<file path="config.mk">
export PLATFORM = asap7
export DESIGN_NAME = log2_core_flat
export DESIGN_NICKNAME = d
export VERILOG_FILES = /design/src/rtl/log2_core_if.sv /design/src/rtl/log2_core.sv /design/src/flat_wrapper.sv
export SDC_FILE = /design/constraint.sdc
export NUM_CORES = 1
export LEC_CHECK = 0
export BUFFER_PORTS_ARGS = -buffer_cell BUFx4_ASAP7_75t_R
export CAP_MARGIN = 25
export CORE_ASPECT_RATIO = 1.5
export CORE_MARGIN = 0.75
export CORE_UTILIZATION = 25
export CORNER = TC
export DETAILED_ROUTE_END_ITERATION = 10
export HOLD_SLACK_MARGIN = 5.0
export MAX_ROUTING_LAYER = M5
export PLACE_DENSITY = 0.44
export SYNTH_ARGS = -nofsm -noshare
export SYNTH_HDL_FRONTEND = slang
export SYNTH_SLANG_ARGS = --single-unit
</file>
<file path="constraint.sdc">
# times in ps, capacitances in fF
create_clock -name clk -period 1300 [get_ports clk]
set_clock_uncertainty 10 [all_clocks]
set_input_delay 130 -clock clk [delete_from_list [all_inputs] [get_ports clk]]
set_output_delay 130 -clock clk [all_outputs]
set_load 2 [all_outputs]
</file>
<file path="src/rtl/log2_core_if.sv">
// rtl/log2_core_if.sv - operand/result bundle between the log2 core and its neighbours
interface log2_core_if #(
    parameter int EXP_WIDTH   = 8,
    parameter int FRACT_WIDTH = 7
);
    logic                   valid_log_i;
    logic                   sgn_i;
    logic [EXP_WIDTH-1:0]   exp_i;
    logic [FRACT_WIDTH-1:0] fract_i;
    logic                   ready_o;
    logic                   valid_log_o;
    logic [EXP_WIDTH-1:0]   integer_o;
    logic [FRACT_WIDTH-1:0] log_f_o;
    logic [1:0]             exc_o;

    modport master (
        output valid_log_i, sgn_i, exp_i, fract_i,
        input  ready_o, valid_log_o, integer_o, log_f_o, exc_o
    );

    modport slave (
        input  valid_log_i, sgn_i, exp_i, fract_i,
        output ready_o, valid_log_o, integer_o, log_f_o, exc_o
    );
endinterface

</file>
<file path="src/rtl/log2_core.sv">
// rtl/log2_core.sv - iterative bfloat16 log2 core, square-and-compare fraction, one bit per clock
// Optional round-half-up guard step enabled by defining LOG_ROUND_EN.
module log2_core #(
    parameter int EXP_WIDTH   = 8,
    parameter int FRACT_WIDTH = 7,
    parameter int BIAS        = 127,
    parameter int SQ_FRAC     = 16
) (
    input  logic       clk,
    input  logic       rst,
    log2_core_if.slave bus
);
`ifdef LOG_ROUND_EN
    localparam int N = FRACT_WIDTH + 1;
`else
    localparam int N = FRACT_WIDTH;
`endif
    localparam int KW = $clog2(N + 1);
    localparam int YW = SQ_FRAC + 1;
    localparam int PW = 2 * YW;
    localparam logic [EXP_WIDTH-1:0] BIAS_V = BIAS[EXP_WIDTH-1:0];

    typedef enum logic {S_IDLE, S_SQUARE} state_t;

    state_t                 r_state;
    logic [KW-1:0]          r_k;
    logic [YW-1:0]          r_y;
    logic [N-1:0]           r_sr;
    logic [EXP_WIDTH-1:0]   r_int_cap;
    logic [1:0]             r_exc_cap;
    logic                   r_ready;
    logic                   r_valid;
    logic [EXP_WIDTH-1:0]   r_int;
    logic [FRACT_WIDTH-1:0] r_logf;
    logic [1:0]             r_exc;

    logic [1:0]             w_exc;
    logic [YW-1:0]          w_y_load;
    logic [PW-1:0]          w_prod;
    logic [SQ_FRAC+1:0]     w_p;
    logic                   w_bit;
    logic [YW-1:0]          w_y_next;
    logic [N-1:0]           w_sr_next;
    logic [FRACT_WIDTH-1:0] w_logf;
    logic                   w_last;

    always_comb begin
        w_exc = 2'b00;
        if ((&bus.exp_i) && (bus.fract_i != '0))
            w_exc = 2'b11;
        else if (bus.sgn_i && (bus.exp_i != '0))
            w_exc = 2'b11;
        else if (&bus.exp_i)
            w_exc = 2'b10;
        else if (bus.exp_i == '0)
            w_exc = 2'b01;
    end

    assign w_y_load  = YW'({1'b1, bus.fract_i}) << (SQ_FRAC - FRACT_WIDTH);

    // Q1.SQ_FRAC squared gives Q2.(2*SQ_FRAC); keep the top bits as Q2.SQ_FRAC.
    assign w_prod    = {{YW{1'b0}}, r_y} * {{YW{1'b0}}, r_y};
    assign w_p       = w_prod[2*SQ_FRAC+1:SQ_FRAC];
    assign w_bit     = w_p[SQ_FRAC+1];
    assign w_y_next  = w_bit ? w_p[SQ_FRAC+1:1] : w_p[SQ_FRAC:0];
    assign w_sr_next = {r_sr[N-2:0], w_bit};
    assign w_last    = (r_k == KW'(N - 1));

`ifdef LOG_ROUND_EN
    logic [FRACT_WIDTH-1:0] w_trunc;
    assign w_trunc = w_sr_next[N-1:1];
    // Saturate instead of carrying into the integer part.
    assign w_logf  = (&w_trunc) ? w_trunc : w_trunc + FRACT_WIDTH'(w_sr_next[0]);
`else
    assign w_logf  = w_sr_next;
`endif

    always_ff @(posedge clk or posedge rst) begin
        if (rst) begin
            r_state   <= S_IDLE;
            r_k       <= '0;
            r_y       <= '0;
            r_sr      <= '0;
            r_int_cap <= '0;
            r_exc_cap <= 2'b00;
            r_ready   <= 1'b1;
            r_valid   <= 1'b0;
            r_int     <= '0;
            r_logf    <= '0;
            r_exc     <= 2'b00;
        end else begin
            r_valid <= 1'b0;
            case (r_state)
                S_IDLE: begin
                    if (bus.valid_log_i) begin
                        r_int_cap <= bus.exp_i - BIAS_V;
                        r_y       <= w_y_load;
                        r_k       <= '0;
                        r_sr      <= '0;
                        r_exc_cap <= w_exc;
                        r_ready   <= 1'b0;
                        r_state   <= S_SQUARE;
                    end
                end
                S_SQUARE: begin
                    r_y  <= w_y_next;
                    r_sr <= w_sr_next;
                    r_k  <= r_k + KW'(1);
                    if (w_last) begin
                        r_state <= S_IDLE;
                        r_ready <= 1'b1;
                        r_valid <= 1'b1;
                        r_exc   <= r_exc_cap;
                        r_int   <= (r_exc_cap == 2'b00) ? r_int_cap : '0;
                        r_logf  <= (r_exc_cap == 2'b00) ? w_logf : '0;
                    end
                end
                default: r_state <= S_IDLE;
            endcase
        end
    end

    assign bus.ready_o     = r_ready;
    assign bus.valid_log_o = r_valid;
    assign bus.integer_o   = r_int;
    assign bus.log_f_o     = r_logf;
    assign bus.exc_o       = r_exc;
endmodule

</file>
<file path="src/flat_wrapper.sv">
// flat-port wrapper written by rule: the top's interface ports become plain ports
module log2_core_flat 
#(
    parameter int EXP_WIDTH   = 8,
    parameter int FRACT_WIDTH = 7,
    parameter int BIAS        = 127,
    parameter int SQ_FRAC     = 16
)
  (clk, rst, bus_valid_log_i, bus_sgn_i, bus_exp_i, bus_fract_i, bus_ready_o, bus_valid_log_o, bus_integer_o, bus_log_f_o, bus_exc_o);
  log2_core_if #(.EXP_WIDTH(EXP_WIDTH), .FRACT_WIDTH(FRACT_WIDTH)) bus_i ();
  input  logic clk;
  input  logic rst;
  input wire logic [$bits(bus_i.valid_log_i)-1:0] bus_valid_log_i;
  input wire logic [$bits(bus_i.sgn_i)-1:0] bus_sgn_i;
  input wire logic [$bits(bus_i.exp_i)-1:0] bus_exp_i;
  input wire logic [$bits(bus_i.fract_i)-1:0] bus_fract_i;
  output wire logic [$bits(bus_i.ready_o)-1:0] bus_ready_o;
  output wire logic [$bits(bus_i.valid_log_o)-1:0] bus_valid_log_o;
  output wire logic [$bits(bus_i.integer_o)-1:0] bus_integer_o;
  output wire logic [$bits(bus_i.log_f_o)-1:0] bus_log_f_o;
  output wire logic [$bits(bus_i.exc_o)-1:0] bus_exc_o;
  assign bus_i.valid_log_i = bus_valid_log_i;
  assign bus_i.sgn_i = bus_sgn_i;
  assign bus_i.exp_i = bus_exp_i;
  assign bus_i.fract_i = bus_fract_i;
  assign bus_ready_o = bus_i.ready_o;
  assign bus_valid_log_o = bus_i.valid_log_o;
  assign bus_integer_o = bus_i.integer_o;
  assign bus_log_f_o = bus_i.log_f_o;
  assign bus_exc_o = bus_i.exc_o;
  log2_core #(.EXP_WIDTH(EXP_WIDTH), .FRACT_WIDTH(FRACT_WIDTH), .BIAS(BIAS), .SQ_FRAC(SQ_FRAC)) u_core (.clk(clk), .rst(rst), .bus(bus_i));
endmodule
</file>
==> results.md, run 1 <==
- The number of warnings printed during yosys synthesis is 1.
- The number of placement rows is 111.
- The post-CTS resize count is 0.
- Wires add up to 3.56 mm.
- The clock net in this run drives a total of 56 sinks.
- The total CTS buffers is 5.
- The critical path class is flip-flop to flip-flop.
- The final clock period utilization by the worst path is 0.830.
- The max-slew violation count was 0.
- The required time of the critical path is 1326 ps.
- The arrival time reported for the critical path endpoint is 1104 ps.
- The hold-fix buffer count after cts is 0.
- The max-cap violation count is 0.
- The cell count after synthesis is 1244.
- Summing every instance area after synthesis gives 152 sq um.
- The class of the tightest hold or removal check is flip-flop to flip-flop.
- The fraction of final layout cells with drive strength greater than 1 is 0.344.
- The clock transition at the registers of the reported paths is 21 ps.
- The number of port buffers is 37.
- The most frequent cell after synthesis is INVx1_ASAP7_75t_R.
- The effective utilization at floorplan is 0.252.
- The actual slew at the worst max-slew pin is 247 ps.
- After the last flow step, the layout net total stands at 1459.
- Subtracting the final worst setup slack from the clock period gives 1079 ps.
- The clock insertion delay at the later pin of the skew report is 51 ps.
- The routability-driven placement congestion ratio is 0.602.
- Once detailed placement completed, the half-perimeter wirelength came to 2.90 mm.
- The wire length of the first global-routing pass is 5.53 mm.
- The global-route usage over all layers is 0.0839.
- Ranked by instance count, the synthesized netlist is headed by INVx1_ASAP7_75t_R, FAx1_ASAP7_75t_R, NOR2x1_ASAP7_75t_R.
- Setup violations remaining at the end of the flow were counted as 0.
- The dominant register cell in the synthesized netlist is DFFASRHQNx1_ASAP7_75t_R.
- The number of distinct library cells after synthesis is 46.
- After the first detailed-routing iteration, the DRC count stood at 201.
- The sort of element at the start of the critical path is a flip-flop.
- Setup repair after global routing left no endpoint under its margin.
- The synthesized design spends more area on one cell type than any other, namely FAx1_ASAP7_75t_R.
- The number of hold violations in the final report is 0.
- The amount of wire on M3 after detailed routing is 2.18 mm.
- The async set-or-reset flop fraction in the synthesized netlist is 1.00.
- The top cell type's share of synthesized area is 0.176.
- Along the worst path, the maximum fanout reaches 19.
- After routing, the total negative slack on setup checks comes to 0 ps.
- The depth of the CTS H-tree is 2.
- The post-synthesis to final-layout area growth is 7.57%.
- Of the synthesized area, sequential elements account for 0.140.
- In the detailed route, the total length drawn on M4 is 95 microns.
- From left edge to right edge, the die measures 21.6 microns.
- By area the synthesized netlist is led by FAx1_ASAP7_75t_R, DFFASRHQNx1_ASAP7_75t_R, XNOR2x2_ASAP7_75t_R, NOR2x1_ASAP7_75t_R, INVx1_ASAP7_75t_R.
- The synthesized flop and latch total is 56.
- The TritonCTS clock tree is done.
- The total vias in the final route is 9987.
- Once detail routing completed, the nets flagged for antenna violations numbered 0.
- The run finished with clean final reports.
- The placeable core region is 602 sq um.
- The relative max-transition margin is 0.229.
- The count of TritonRoute iterations in the first routing pass is 3.
- The die covers 685 sq um.
- The average instance area after synthesis is 0.122 sq um.
- The number of global-route vias before repair is 10100.
- CTS placed an instance of BUFx8_ASAP7_75t_R at the clock tree root.
- The via density per instance is 6.52.
- The count of fill cells added during filler insertion is 2853.
- The top achievable clock speed is 0.927 GHz.
- After detailed routing, the wire length on M2 is 1.26 mm.
- No sink is reached through more buffers than the 2 on the longest clock path.
- The total overflow left after global routing is 0.
- The number of diodes added for antenna fixing is 0.
- The critical path capture point type is a flip-flop.
- The number of setup buffers added after CTS is 0.
- The largest net degree at the start of global routing is 57.
- From bottom edge to top edge, the die measures 31.7 microns.
- The DRC violation count after routing is 0.
- The average detailed-routed wire length per instance is 2.32 microns.
- 38 I/O pins were placed.
==> layout make-up <==
type,count,area [sq um],share of cell area
clock inverter,2,0.408,0.00250
tap,222,6.47,0.0397
sequential,56,21.2,0.130
clock buffer,6,1.08,0.00661
multi-input combinational,878,115,0.704
timing repair buffer,56,5.44,0.0333
inverter,256,11.2,0.0689
tie,56,2.45,0.0150
==> critical path, stage by stage, from the launching register on <==
cell,delay (ps)
DFFASRHQNx1_ASAP7_75t_R,157
NOR2x1_ASAP7_75t_R,56
XNOR2x2_ASAP7_75t_R,44
XNOR2x2_ASAP7_75t_R,39
FAx1_ASAP7_75t_R,44
INVx1_ASAP7_75t_R,22
FAx1_ASAP7_75t_R,43
INVx1_ASAP7_75t_R,20
FAx1_ASAP7_75t_R,43
INVx1_ASAP7_75t_R,20
FAx1_ASAP7_75t_R,42
INVx1_ASAP7_75t_R,19
FAx1_ASAP7_75t_R,124
XNOR2x2_ASAP7_75t_R,53
OR4x1_ASAP7_75t_R,19
AND3x1_ASAP7_75t_R,33
AND3x1_ASAP7_75t_R,27
OA31x2_ASAP7_75t_R,35
OA31x2_ASAP7_75t_R,34
OA21x2_ASAP7_75t_R,30
AO22x2_ASAP7_75t_R,48
AND2x4_ASAP7_75t_R,37
OA21x2_ASAP7_75t_R,23
OA22x2_ASAP7_75t_R,22
==> through the flow <==
stage	cell area (sq um)	setup slack, ps	utilization	hold slack (ps)	std cells
final	163	221	0.271	46.7	1532
after global routing	163	170	0.271	48.4	1532
after CTS	163	222	0.271	47.3	1532
after detailed placement	162	226	0.269	47.7	1524
after global placement	162	223	0.269	47.5	1524
after floorplan	154	330	-	45.1	1299
==> layer usage <==
metal	part of all wire	global-route usage	vias to the layer above
M7	0	-	-
M6	0	-	0
M5	0.0062	0.00531	0
M4	0.027	0.00442	17
M3	0.61	0.165	248
M2	0.35	0.130	6054
M1	-	-	3668
==> state kept, by name, summed over array words and instances (netlist names), 2 cells and up <==
signal / cells
u_core.bus.exc_o: 2
u_core.bus.integer_o: 8
u_core.bus.log_f_o: 7
u_core.r_exc_cap: 2
u_core.r_int_cap: 8
u_core.r_k: 3
u_core.r_sr: 6
u_core.r_y: 17
==> path summary, 6_finish.rpt <==
kind | slack, ps | start | end | cells past startpoint
min in group asynchronous | 111 | rst | u_core.bus.valid_log_o | 3
max in group asynchronous | 1076 | rst | u_core.bus.ready_o | 3
worst min register to register | 47 | u_core.r_sr[5] | u_core.bus.log_f_o[6] | 1
worst max register to register | 221 | u_core.r_y[9] | u_core.r_y[12] | 23
worst min-delay path | 47 | u_core.r_sr[5] | u_core.bus.log_f_o[6] | 1
worst max-delay path | 221 | u_core.r_y[9] | u_core.r_y[12] | 23
==> logic make-up after synthesis <==
family	count (synthesis)	synth area share
AND/OR/NAND/NOR	323	0.192
buffers and inverters	309	0.103
adder cells (fa/ha/maj)	194	0.231
AO/OA/AOI/OAI	185	0.148
XOR/XNOR	176	0.187
flip-flops	56	0.140
other	1	0.000288
==> cells in the final DEF (no fill, tap or decap), types with 4 or more instances in the layout <==
master	count
AND2x2_ASAP7_75t_R	35
OA22x2_ASAP7_75t_R	8
AO21x1_ASAP7_75t_R	46
OAI21x1_ASAP7_75t_R	13
AOI22x1_ASAP7_75t_R	4
AO32x1_ASAP7_75t_R	6
INVx1_ASAP7_75t_R	253
XNOR2x2_ASAP7_75t_R	121
OAI22x1_ASAP7_75t_R	17
OR3x1_ASAP7_75t_R	34
OA21x2_ASAP7_75t_R	35
OR2x2_ASAP7_75t_R	43
FAx1_ASAP7_75t_R	131
AND3x1_ASAP7_75t_R	20
XOR2x2_ASAP7_75t_R	49
AND4x1_ASAP7_75t_R	5
NAND2x1_ASAP7_75t_R	35
XOR2x1_ASAP7_75t_R	4
BUFx4_ASAP7_75t_R	37
NOR2x1_ASAP7_75t_R	130
BUFx3_ASAP7_75t_R	19
OR5x1_ASAP7_75t_R	5
BUFx8_ASAP7_75t_R	5
OA31x2_ASAP7_75t_R	7
OA211x2_ASAP7_75t_R	9
AOI21x1_ASAP7_75t_R	18
TIEHIx1_ASAP7_75t_R	56
OA33x2_ASAP7_75t_R	4
AO221x1_ASAP7_75t_R	6
OR4x1_ASAP7_75t_R	8
MAJx2_ASAP7_75t_R	63
DFFASRHQNx1_ASAP7_75t_R	56
Power of run 1 is left out: the tool's default activity adds up to more than one toggle a clock period on the data nets, which glitch-free logic cannot reach.
==> run 2: changes to the inputs <==
clock period = 1040 ps   (was 1300 ps; I/O delays follow)
==> run 2 against run 1 <==
Count of clock-buffer cells in the layout grew 1. Cell count up 1.8%. Die area is the same. Wire length is 3.6% higher. Highest routed layer unchanged. Utilization increased by 0.48 points.
==> results.md, run 2 (synthesis gave the netlist of run 1 again) <==
- The flow ran to the end, and the final reports show no timing, DRC or antenna violations.
- The required time of the critical path is 1063 ps.
- The number of global-route vias before repair is 10200.
- Of the cells placed in the final design, the portion with a size suffix greater than 1 is 0.358.
- The actual slew at the worst max-slew pin is 212 ps.
- The M3 track demand over resource is 0.170.
- The count of fill cells added during filler insertion is 2805.
- Gates resized during post-CTS repair numbered 0.
- The TritonCTS clock tree is done.
- The final clock period utilization by the worst path is 0.943.
- The post-layout minimum cycle time is 981 ps.
- The buffer depth of the longest clock path is 2.
- The register with the most flip-flops in the layout has 17 of them.
- The total vias in the final route is 10200.
- Counting stages on the worst path, the most repeated cell is INVx1_ASAP7_75t_R.
- The number of hold buffers added after CTS was 0.
- The number of top-level pins is 38.
- The worst setup path is launched from a flip-flop.
- On the critical path, the stage with the largest delay is an instance of FAx1_ASAP7_75t_R.
- The M2 demand-to-capacity share in global routing is 0.132.
- The post-synthesis to final-layout area growth is 9.48%.
- The detailed router's first-iteration violation count is 206.
- The critical path class is flip-flop to flip-flop.
- During placement, the flow inserted port buffers numbering 37.
- For this run, the detailed router's first-pass iteration total came to 4.
- The critical path capture point type is a flip-flop.
- Clock tree synthesis selected as its root buffer the cell BUFx8_ASAP7_75t_R.
- The wire length of the first global-routing pass is 5.68 mm.
- In this run the standard cell core region covers 602 sq um.
- At the later pin of the worst-skew pair, clock insertion delay measures 52 ps.
- The most common cell after layout, fill and taps aside is INVx1_ASAP7_75t_R.
- Setup repair after global routing left no endpoint under its margin.
- The height of the chip is 31.7 microns.
- Routability-driven placement finished with a final weighted congestion of 0.616.
- Setup slack closes at 59.4 ps.
- The class of the tightest hold or removal check is flip-flop to flip-flop.
- The top achievable clock speed is 1.02 GHz.
- Registers take 21.2 sq um.
- The peak-usage layer in the global routing report is M3.
- The clock drives 56 sinks.
- The number of buffers and inverters on the critical path is 6.
- For this run the aggregate overflow at the end of global routing stands at 0.
- The number of hold violations in the final report is 0.
- The largest single stage delay on the critical path is 87 ps.
- u_core.r_y holds more flip-flops than any other register.
- The tool flagged a number of max-cap violations equal to 0.
- The width of the chip is 21.6 microns.
- The setup total negative slack is 0 ps.
- The global-route usage over all layers is 0.0872.
- Summed over all layers, the routed wires come to 3.69 mm.
- For this run, global-route usage on M4 was measured as 0.00672.
- After clock tree synthesis, the clock-pin slew on the worst setup and hold paths is 23 ps.
- The total CTS buffers is 5.
- The full die area is 685 sq um.
- At the placement stage, the worst setup path has a slack of 45.8 ps.
- Entering global routing, the biggest net connects 57 pins.
- The number of diodes added for antenna fixing is 0.
- The remaining antenna violation count after routing is 0.
- The max-slew violation count is 0.
- The dominant delay contributor by cell family on the critical path is compound AO/OA/AOI/OAI gates.
- Row generation in the floorplan step produced 111 rows.
- After detailed routing, the average wire length per cell comes to 2.36 microns.
- Data arrives at the worst endpoint at 1004 ps.
- The area taken by multi-input logic gates is 115 sq um.
- The via density per instance is 6.51.
- The worst pin sits at a relative slew slack of 0.337.
- The H-tree generated during clock tree synthesis spans 2 levels.
- The DRC violation count after routing is 0.
- The top cell types in the final layout, fill and taps aside, are INVx1_ASAP7_75t_R, FAx1_ASAP7_75t_R, NOR2x1_ASAP7_75t_R, XNOR2x2_ASAP7_75t_R, MAJx2_ASAP7_75t_R.
- At the end of the flow, the number of nets in the layout was 1487.
- Along the worst path, the maximum fanout reaches 6.
- The estimated wirelength of the detail-placed design is 3.10 mm.
- For this configuration, the core starts out at a cell density of 0.252.
- Setup violations remaining at the end of the flow were counted as 0.
[run 2: cell types whose count changed in the layout (fill, tap and decap cells not counted)]
cell,before,now
BUFx3_ASAP7_75t_R,19,40
INVx4_ASAP7_75t_R,1,0
BUFx10_ASAP7_75t_R,1,2
BUFx2_ASAP7_75t_R,0,1
BUFx6f_ASAP7_75t_R,0,6
[run 2: layout make-up]
class	count	share of cell area
Multi-Input combinational cell	878	0.692
Sequential cell	56	0.128
Inverter	256	0.0677
Timing Repair Buffer	84	0.0503
Tap cell	222	0.0390
Tie cell	56	0.0147
Clock buffer	7	0.00693
Clock inverter	1	0.00193
[run 2: path summary, 6_finish.rpt]
kind	from	endpoint	slack (ps)	cells after the start
worst max-delay path	u_core.r_y[6]	u_core.r_y[15]	59	26
worst max register to register	u_core.r_y[6]	u_core.r_y[15]	59	26
min in group asynchronous	rst	u_core.bus.valid_log_o	86	3
worst min register to register	u_core.r_int_cap[3]	u_core.bus.integer_o[3]	45	1
worst min-delay path	u_core.r_int_cap[3]	u_core.bus.integer_o[3]	45	1
max in group asynchronous	rst	u_core.bus.ready_o	846	3
[run 2: repair_timing]
item,4_1_cts,5_1_grt
hold endpoints to repair,0,0
endpoints found under the setup margin,0,1
setup buffers,0,2
[run 2: layer usage]
metal  vias to the layer above  wire, microns  part of all wire
M2                        6112           1270              0.35
M5                           0             58             0.016
M6                           0              0                 0
M7                           -              0                 0
M4                          30            119             0.032
M3                         292           2230              0.61
M1                        3725              -                 -
[run 2: per-stage QoR]
step                instance area (sq um)  hold WS, ps  std cells   util
finish                                166         45.4       1560  0.276
global route                          166         48.5       1560  0.276
CTS                                   166         47.4       1558  0.276
detailed placement                    164         47.5       1550  0.273
global placement                      164         47.6       1550  0.273
floorplan                             154         45.1       1299      -
Power of run 2 is left out for the same reason.
